`config.mk`:
```
export PLATFORM = asap7
export DESIGN_NAME = st_output_port
export DESIGN_NICKNAME = d
export VERILOG_FILES = /design/src/rtl/st_output_port.sv
export SDC_FILE = /design/constraint.sdc
export NUM_CORES = 1
export LEC_CHECK = 0
export BUFFER_PORTS_ARGS = -buffer_cell BUFx2_ASAP7_75t_R
export CAP_MARGIN = 20
export CORE_UTILIZATION = 63
export CORNER = TC
export DETAILED_ROUTE_END_ITERATION = 6
export PLACE_DENSITY = 0.87
export SKIP_CTS_REPAIR_TIMING = 1
export SLEW_MARGIN = 10
export SYNTH_ARGS = -nofsm -noshare
export SYNTH_HDL_FRONTEND = slang
export SYNTH_SLANG_ARGS = --single-unit
```
`constraint.sdc`:
```
# times in ps, capacitances in fF
create_clock -name clk -period 2050 [get_ports clk]
set_input_delay 205 -clock clk [delete_from_list [all_inputs] [get_ports clk]]
set_output_delay 205 -clock clk [all_outputs]
set_load 3 [all_outputs]
```
`src/rtl/st_output_port.sv`:
```
// Router output port: per-cycle switch-traversal arbitration with packet locking
// (wormhole ownership), round-robin fairness between packets and downstream credit tracking.
module st_output_port #(
  parameter int unsigned CREDIT_DEPTH = 4
) (
  input  logic       clk,
  input  logic       reset,
  input  logic [4:0] st_req,
  input  logic [4:0] st_tail,
  input  logic       credit_in,
  output logic       out_en,
  output logic [4:0] grant,
  output logic [2:0] xbar_sel,
  output logic       locked,
  output logic [3:0] credit_cnt,
  output logic       credit_err
);

  localparam logic [3:0] MaxCredit = 4'(CREDIT_DEPTH);

  typedef enum logic [0:0] {StIdle, StLocked} state_e;

  state_e     state_q, state_d;
  logic [2:0] owner_q, owner_d;
  logic [2:0] rr_ptr_q, rr_ptr_d;
  logic [3:0] credit_q, credit_d;
  logic       err_q, err_d;
  logic       out_en_q, out_en_d;
  logic [4:0] grant_q, grant_d;
  logic [2:0] sel_q, sel_d;

  logic [9:0] req_rot;
  logic [2:0] rr_off;
  logic [3:0] rr_sum;
  logic [2:0] rr_winner;

  // Rotate the request vector so bit 0 is rr_ptr, pick the lowest set bit, map back mod 5.
  always_comb begin
    req_rot = {st_req, st_req} >> rr_ptr_q;
    rr_off  = 3'd0;
    for (int i = 4; i >= 0; i--) begin
      if (req_rot[i]) rr_off = 3'(i);
    end
    rr_sum    = {1'b0, rr_ptr_q} + {1'b0, rr_off};
    rr_winner = (rr_sum >= 4'd5) ? 3'(rr_sum - 4'd5) : rr_sum[2:0];
  end

  logic [2:0] cand;
  logic [4:0] cand_oh;
  logic       xfer;
  logic       cand_tail;

  always_comb begin
    state_d  = state_q;
    owner_d  = owner_q;
    rr_ptr_d = rr_ptr_q;
    credit_d = credit_q;
    err_d    = err_q;

    // While locked only the owner may traverse; no credit means no decision at all.
    cand      = (state_q == StLocked) ? owner_q : rr_winner;
    cand_oh   = 5'b00001 << cand;
    xfer      = (credit_q != 4'd0) && ((st_req & cand_oh) != 5'd0);
    cand_tail = (st_tail & cand_oh) != 5'd0;

    out_en_d = xfer;
    grant_d  = xfer ? cand_oh : 5'd0;
    sel_d    = xfer ? cand : 3'd0;

    if (xfer) begin
      if (cand_tail) begin
        state_d  = StIdle;
        rr_ptr_d = (cand == 3'd4) ? 3'd0 : cand + 3'd1;
      end else begin
        state_d = StLocked;
        owner_d = cand;
      end
    end

    if (xfer && !credit_in) begin
      credit_d = credit_q - 4'd1;
    end else if (!xfer && credit_in) begin
      if (credit_q == MaxCredit) err_d = 1'b1;
      else                       credit_d = credit_q + 4'd1;
    end
  end

  always_ff @(posedge clk) begin
    if (reset) begin
      state_q  <= StIdle;
      owner_q  <= 3'd0;
      rr_ptr_q <= 3'd0;
      credit_q <= MaxCredit;
      err_q    <= 1'b0;
      out_en_q <= 1'b0;
      grant_q  <= 5'd0;
      sel_q    <= 3'd0;
    end else begin
      state_q  <= state_d;
      owner_q  <= owner_d;
      rr_ptr_q <= rr_ptr_d;
      credit_q <= credit_d;
      err_q    <= err_d;
      out_en_q <= out_en_d;
      grant_q  <= grant_d;
      sel_q    <= sel_d;
    end
  end

  assign out_en     = out_en_q;
  assign grant      = grant_q;
  assign xbar_sel   = sel_q;
  assign locked     = (state_q == StLocked);
  assign credit_cnt = credit_q;
  assign credit_err = err_q;

endmodule
```
==> impl_metrics.py, run 1 <==
metrics = {
    "run_status": {
        "status": "finished clean",
    },
    "grt": {
        "grt_max_degree": 19,
        "gr-total-overflow": 0,
        "grt_pass1_vias": 1946,
        "grt_first_pass_wirelength_um": 834,
        "grt_usage_pct": 8.389,
    },
    "hold_path": {
        "worstHoldPathType": "reg2reg",
        "hold_end": "credit_err$_SDFFE_PP0P_",
        "hp-start": "credit_err$_SDFFE_PP0P_",
        "holdPathStages": 2,
    },
    "floorplanning": {
        "die_y_um": 8.582,
        "die_w_um": 8.582,
        "dieArea_um2": 73.65,
        "core_area_um2": 42.34,
        "io_pins": 28,
        "start_util_pct": 64.46,
        "std_cell_rows": 24,
    },
    "sta": {
        "hold_ws_ps": 66.30,
        "setup_viol": 0,
        "worst_pin_slew_ps": 149.9,
        "period_minus_slack_ps": 900.7,
        "maxSlewViolCount": 0,
        "post-route-period-util_pct": 43.94,
        "max_freq_ghz": 1.110,
        "finalClockSkew_ps": 5.271,
        "finalHoldViolations": 0,
        "tns_ps": 0,
        "slew_headroom_pct": 53.15,
        "rsz0062_at_grt": "false",
    },
    "setup_path": {
        "cp_slowest_cell": "AO21x1",
        "cp.arrival_ps": 948,
        "reg2reg_to": "credit_cnt[2]$_SDFFE_PP1P_",
        "critPathCaptureType": "flip-flop",
        "startpoint_type": "input port",
        "crit_chain": "BUFx2 > AND2x2 > AO21x1 > NAND2x1 > AOI221x1 > NAND2x1 > AO21x1 > OR2x2 > FAx1 > INVx1 > FAx1 > INVx1 > AND3x1 > AND4x1 > AOI221x1 > AND2x2 > AOI22x1 > AO21x1 > NOR2x1 > FAx1 > INVx1 > AND2x2 > AO22x1 > OR4x1",
        "worst_path_largest_cell_delay_ps": 55,
        "ff2ff_setup_slack_ps": 1178,
        "crit_type": "in2reg",
        "r2r_start": "rr_ptr_q[0]$_SDFFE_PP0P_",
        "rr_worst_depth": 23,
        "critical_path_required_ps": 2097,
        "crit_path_max_fanout": 8,
    },
    "placed_design": {
        "hpwl_um": 387,
        "port_buffers": 27,
        "dp.cells": 301,
        "place.gp.congestion": 0.5013,
    },
    "drt": {
        "firstDrtPassIters": 3,
        "wirelength_um": 491,
        "vias": 2138,
        "drt-vias-per-instance": 7.010,
        "dr.first_iter.drc_count": 74,
        "routedWlPerCell_um": 1.610,
        "drtAntennaViolNets": 0,
        "drcViolationCount": 0,
    },
    "cells_and_area": {
        "final_cell_mix": "INVx1, BUFx2, AND2x2, DFFHQNx1, NAND2x1",
        "final_common_cell": "INVx1",
        "diodes": 0,
        "area_delta_synth_final_pct": 9.347,
        "final_util_pct": 70.49,
        "final_cells": 305,
        "drive_gt1_share_pct": 33.46,
        "nets": 274,
    },
    "synth": {
        "syn-cell-area_um2": 27.29,
        "ys_seq_area_share_pct": 22.44,
        "syn_inst": 237,
        "synthTopCellsByArea": "DFFHQNx1, AND2x2, NAND2x1",
        "ys_types": 38,
        "synth.top_cell.area_share_pct": 22.44,
        "synth_area_per_cell_um2": 0.1152,
        "syn-num-nets": 253,
        "ys_warn_count": 1,
        "post-synth-top-area-cell": "DFFHQNx1",
        "yosys_register_bits": 21,
    },
    "clocking": {
        "cts_buffer_depth": 2,
        "clkSlewWorstSetupHoldPaths_ps": 37,
        "clock_latency_ps": 48,
        "cts-buffers-inserted": 3,
        "root_buffer": "BUFx2",
        "cts_tree": "built",
        "h-tree-depth": 1,
        "clock-sinks": 21,
    },
    "job": {
        "cap_violations": 0,
    },
    "pwr": {
        "p_leak_nw": 24.50,
        "ir_drop_uv": 642.4,
        "powerDensity_nw_per_um2": 2959,
    },
}
cell type report:
class	count	area [µm²]
clock buffer	4	0.2916
fill	238	12.50
inverter	35	1.589
multi-input combinational	170	18.47
sequential	21	6.124
tap	48	1.400
timing repair buffer	27	1.968
report_power, final:
part	total [W]	internal [W]	switching, W
combinational	0.0000621	0.0000263	0.0000358
sequential	0.0000205	0.0000179	0.00000267
clock	0.00000565	0.00000200	0.00000365
cells by family (layout without fill, tap and decap cells):
logic type / count (synthesis) / count (layout) / share of synthesized area, %
AOI/OAI and AO/OA: 66 / 66 / 30.18
xor gates and xnor gates: 1 / 1 / 0.5876
adders and majority gates: 3 / 3 / 2.244
buffers and inverters: 46 / 66 / 9.882
DFF: 21 / 21 / 22.44
and+or+nand+nor: 100 / 100 / 34.67
synthesized netlist by cell type:
| cell type | n |
|---|---|
| OA211x2 | 6 |
| AOI22x1 | 2 |
| NAND3x1 | 3 |
| DFFHQNx1 | 21 |
| AOI21x1 | 5 |
| AND4x1 | 8 |
| INVx2 | 1 |
| AO21x1 | 16 |
| OAI22x1 | 1 |
| AO31x2 | 1 |
| AO32x1 | 1 |
| OR2x2 | 6 |
| OR5x1 | 1 |
| XNOR2x2 | 1 |
| FAx1 | 3 |
| AOI221x1 | 5 |
| NOR3x1 | 2 |
| INVx4 | 1 |
| OAI21x1 | 5 |
| NAND2x1 | 17 |
| BUFx3 | 3 |
| NOR2x1 | 8 |
| AND3x1 | 13 |
| OR4x1 | 7 |
| AND5x1 | 1 |
| NOR2x2 | 1 |
| BUFx2 | 4 |
| BUFx6f | 3 |
| AND2x2 | 25 |
| INVx1 | 33 |
| AO22x1 | 5 |
| OA21x2 | 10 |
| AOI211x1 | 1 |
| AND3x2 | 1 |
| AO221x1 | 6 |
| OA31x2 | 2 |
| BUFx4f | 1 |
| OR3x1 | 7 |
worst max-delay path by stage:
stage	start	end	slack [ps]	cells after the start
2_1_floorplan	st_req[2]	credit_cnt[2]$_SDFFE_PP1P_	1185	26
3_5_place_dp	st_req[2]	credit_cnt[2]$_SDFFE_PP1P_	1100	24
6_report	st_req[2]	credit_cnt[2]$_SDFFE_PP1P_	1149	24
4_1_cts	st_req[2]	credit_cnt[2]$_SDFFE_PP1P_	1153	24
3_3_place_gp	st_req[2]	credit_cnt[2]$_SDFFE_PP1P_	1112	24
5_1_grt	st_req[2]	credit_cnt[2]$_SDFFE_PP1P_	1121	24
routing by layer:
layer	track usage [%]	wire length, µm
M2	19.40	183
M3	16.29	240
M4	2.194	46
M5	2.759	20
M6	0	0
M7	0	0
through the flow:
| step | area [µm²] | total power [W] | worst slack (ps) |
|---|---|---|---|
| floorplan | 27.29 | 0.00007912 | 1185 |
| global placement | 29.55 | 0.00008236 | 1112 |
| detailed placement | 29.55 | 0.00008285 | 1100 |
| CTS | 29.85 | 0.00008818 | 1153 |
| global route | 29.85 | 0.00009172 | 1121 |
| finish | 29.85 | 0.00008831 | 1149 |
worst max-delay path, delay by kind of cell:
kind / cells / cell delay [ps]
compound gates: 7 / 257
fa+ha+maj: 3 / 108
buf+inv: 4 / 90
simple gates: 10 / 284
sequential cells by signal, indices dropped and copies added, names as in the netlist:
| register | count |
|---|---|
| grant | 5 |
| out_en | 1 |
| credit_cnt | 4 |
| locked | 1 |
| xbar_sel | 3 |
| rr_ptr_q | 3 |
| owner_q | 3 |
| credit_err | 1 |
No activity file was read; power rests on OpenSTA's default activity.
==> run 2: changes to the inputs <==
--- a/config.mk
+++ b/config.mk
@@ -7,10 +7,10 @@
 export LEC_CHECK = 0
 export BUFFER_PORTS_ARGS = -buffer_cell BUFx2_ASAP7_75t_R
 export CAP_MARGIN = 20
-export CORE_UTILIZATION = 63
+export CORE_UTILIZATION = 58
 export CORNER = TC
 export DETAILED_ROUTE_END_ITERATION = 6
-export PLACE_DENSITY = 0.87
+export PLACE_DENSITY = 0.81
 export SKIP_CTS_REPAIR_TIMING = 1
 export SLEW_MARGIN = 10
 export SYNTH_ARGS = -nofsm -noshare
==> constraint.sdc (replaced) <==
# times in ps, capacitances in fF
create_clock -name clk -period 910 [get_ports clk]
set_input_delay 91 -clock clk [delete_from_list [all_inputs] [get_ports clk]]
set_output_delay 91 -clock clk [all_outputs]
set_load 3 [all_outputs]
==> impl_metrics.py, run 2 (synthesis results as in run 1) <==
metrics = {
    "sta": {
        "finalHoldViolations": 0,
        "hold_ws_ps": 66.47,
        "maxSlewViolCount": 0,
        "rsz0062_at_grt": "false",
        "tns_ps": 0,
        "period_minus_slack_ps": 835.6,
        "worst_pin_slew_ps": 117.8,
        "finalClockSkew_ps": 4.563,
        "setup_viol": 0,
        "max_freq_ghz": 1.197,
        "post-route-period-util_pct": 91.82,
        "slew_headroom_pct": 63.17,
    },
    "drt": {
        "drcViolationCount": 0,
        "dr.first_iter.drc_count": 52,
        "firstDrtPassIters": 2,
        "wirelength_um": 498,
        "vias": 2216,
        "drtAntennaViolNets": 0,
        "drt-vias-per-instance": 7.172,
        "routedWlPerCell_um": 1.612,
    },
    "setup_path": {
        "cp-endpoint": "credit_cnt[2]$_SDFFE_PP1P_",
        "r2r_start": "rr_ptr_q[2]$_SDFFE_PP0P_",
        "crit_path_start": "rr_ptr_q[2]$_SDFFE_PP0P_",
        "critPathCaptureType": "flip-flop",
        "critical_path_required_ps": 960,
        "reg2reg_to": "credit_cnt[2]$_SDFFE_PP1P_",
        "startpoint_type": "flip-flop",
        "cp.arrival_ps": 885,
        "crit_type": "reg2reg",
        "ff2ff_setup_slack_ps": 74,
        "crit_path_max_fanout": 13,
        "rr_worst_depth": 22,
    },
    "floorplanning": {
        "core_area_um2": 45.93,
        "die_y_um": 8.859,
        "std_cell_rows": 25,
        "dieArea_um2": 78.48,
        "io_pins": 28,
        "start_util_pct": 59.43,
        "die_w_um": 8.859,
    },
    "job": {
        "cap_violations": 0,
    },
    "clocking": {
        "root_buffer": "BUFx2",
        "clock_latency_ps": 48,
        "cts_buffer_depth": 2,
        "clkSlewWorstSetupHoldPaths_ps": 36,
        "h-tree-depth": 1,
        "clock-sinks": 21,
        "cts_tree": "built",
        "cts-buffers-inserted": 3,
    },
    "cells_and_area": {
        "final_area_um2": 30.21,
        "final_common_cell": "INVx1",
        "regArea_um2": 6.124,
        "diodes": 0,
        "nFillCells": 258,
        "area_delta_synth_final_pct": 10.68,
        "final_cells": 309,
        "final_cell_mix": "INVx1, BUFx2, AND2x2, DFFHQNx1, NAND2x1",
        "drive_gt1_share_pct": 33.98,
        "multiInputGateArea_um2": 18.47,
        "nets": 276,
        "largest_reg_flops": 5,
    },
    "placed_design": {
        "dp.cells": 305,
        "hpwl_um": 393.6,
        "place.gp.congestion": 0.5155,
        "port_buffers": 27,
        "placed_cell_area_um2": 29.79,
    },
    "pwr": {
        "power.total_w": 0.0002035,
        "p_leak_nw": 25.12,
        "ir_drop_uv": 1674,
        "powerDensity_nw_per_um2": 6736,
    },
    "run_status": {
        "status": "finished clean",
    },
    "grt": {
        "grt_first_pass_wirelength_um": 836,
        "grt_pass1_vias": 2034,
        "grt_max_degree": 14,
        "grt_usage_pct": 8.155,
        "gr-total-overflow": 0,
    },
    "hold_path": {
        "hp-start": "credit_err$_SDFFE_PP0P_",
        "worstHoldPathType": "reg2reg",
    },
}
## run 2: cell count changes in the layout (fill, tap and decap cells not counted)
cell | previous run | this run
BUFx3 | 0 | 2
BUFx10 | 0 | 1
BUFx2 | 31 | 30
## run 2: final cells by class
cell class | count | area share (%)
timing repair buffer | 29 | 7.095
clock buffer | 4 | 1.400
inverter | 35 | 5.261
sequential | 21 | 20.27
multi-input combinational | 170 | 61.15
tap | 50 | 4.826
## run 2: routing by layer
layer	wire length (µm)	global-route usage [%]	vias to the layer above
M1	-	-	873
M2	181	18.12	1188
M3	252	16.73	133
M4	48	2.696	22
M5	15	1.772	0
M6	0	0	0
M7	0	0	-
## run 2: worst max-delay path, stage by stage, from the launching register on
cell      delay [ps]
DFFHQNx1         102
AND2x2            45
OA211x2           40
AOI221x1          42
NAND2x1           16
AO21x1            22
OR2x2             25
FAx1              23
INVx1             17
FAx1              61
INVx1             24
AND3x1            28
AND4x1            36
AOI221x1          41
AND2x2            46
AOI22x1           35
AO21x1            54
NOR2x1            26
FAx1              36
INVx1             26
AND2x2            26
AO22x1            25
OR4x1             37
## run 2: metrics by stage
step / setup slack, ps / utilization (%)
3_3_place_gp: 95.41 / 64.86
3_5_place_dp: 78.16 / 64.86
2_1_floorplan: 154.0 / -
6_report: 74.42 / 65.78
4_1_cts: 77.27 / 65.78
5_1_grt: 36.97 / 65.78
## run 2: where the power goes
group / internal (W) / total [W] / switching [W]
Clock: 0.00000801 / 0.0000165 / 0.00000844
Combinational: 0.0000594 / 0.000142 / 0.0000823
Sequential: 0.0000402 / 0.0000454 / 0.00000514
## run 2: worst min path at each step
| stage | to | slack (ps) | cells after the start |
|---|---|---|---|
| floorplan | owner_q[2]$_SDFFE_PP0P_ | 66 | 2 |
| global placement | credit_err$_SDFFE_PP0P_ | 68 | 2 |
| detailed placement | credit_err$_SDFFE_PP0P_ | 68 | 2 |
| CTS | credit_err$_SDFFE_PP0P_ | 67 | 2 |
| global route | credit_err$_SDFFE_PP0P_ | 69 | 2 |
| finish | credit_err$_SDFFE_PP0P_ | 66 | 2 |
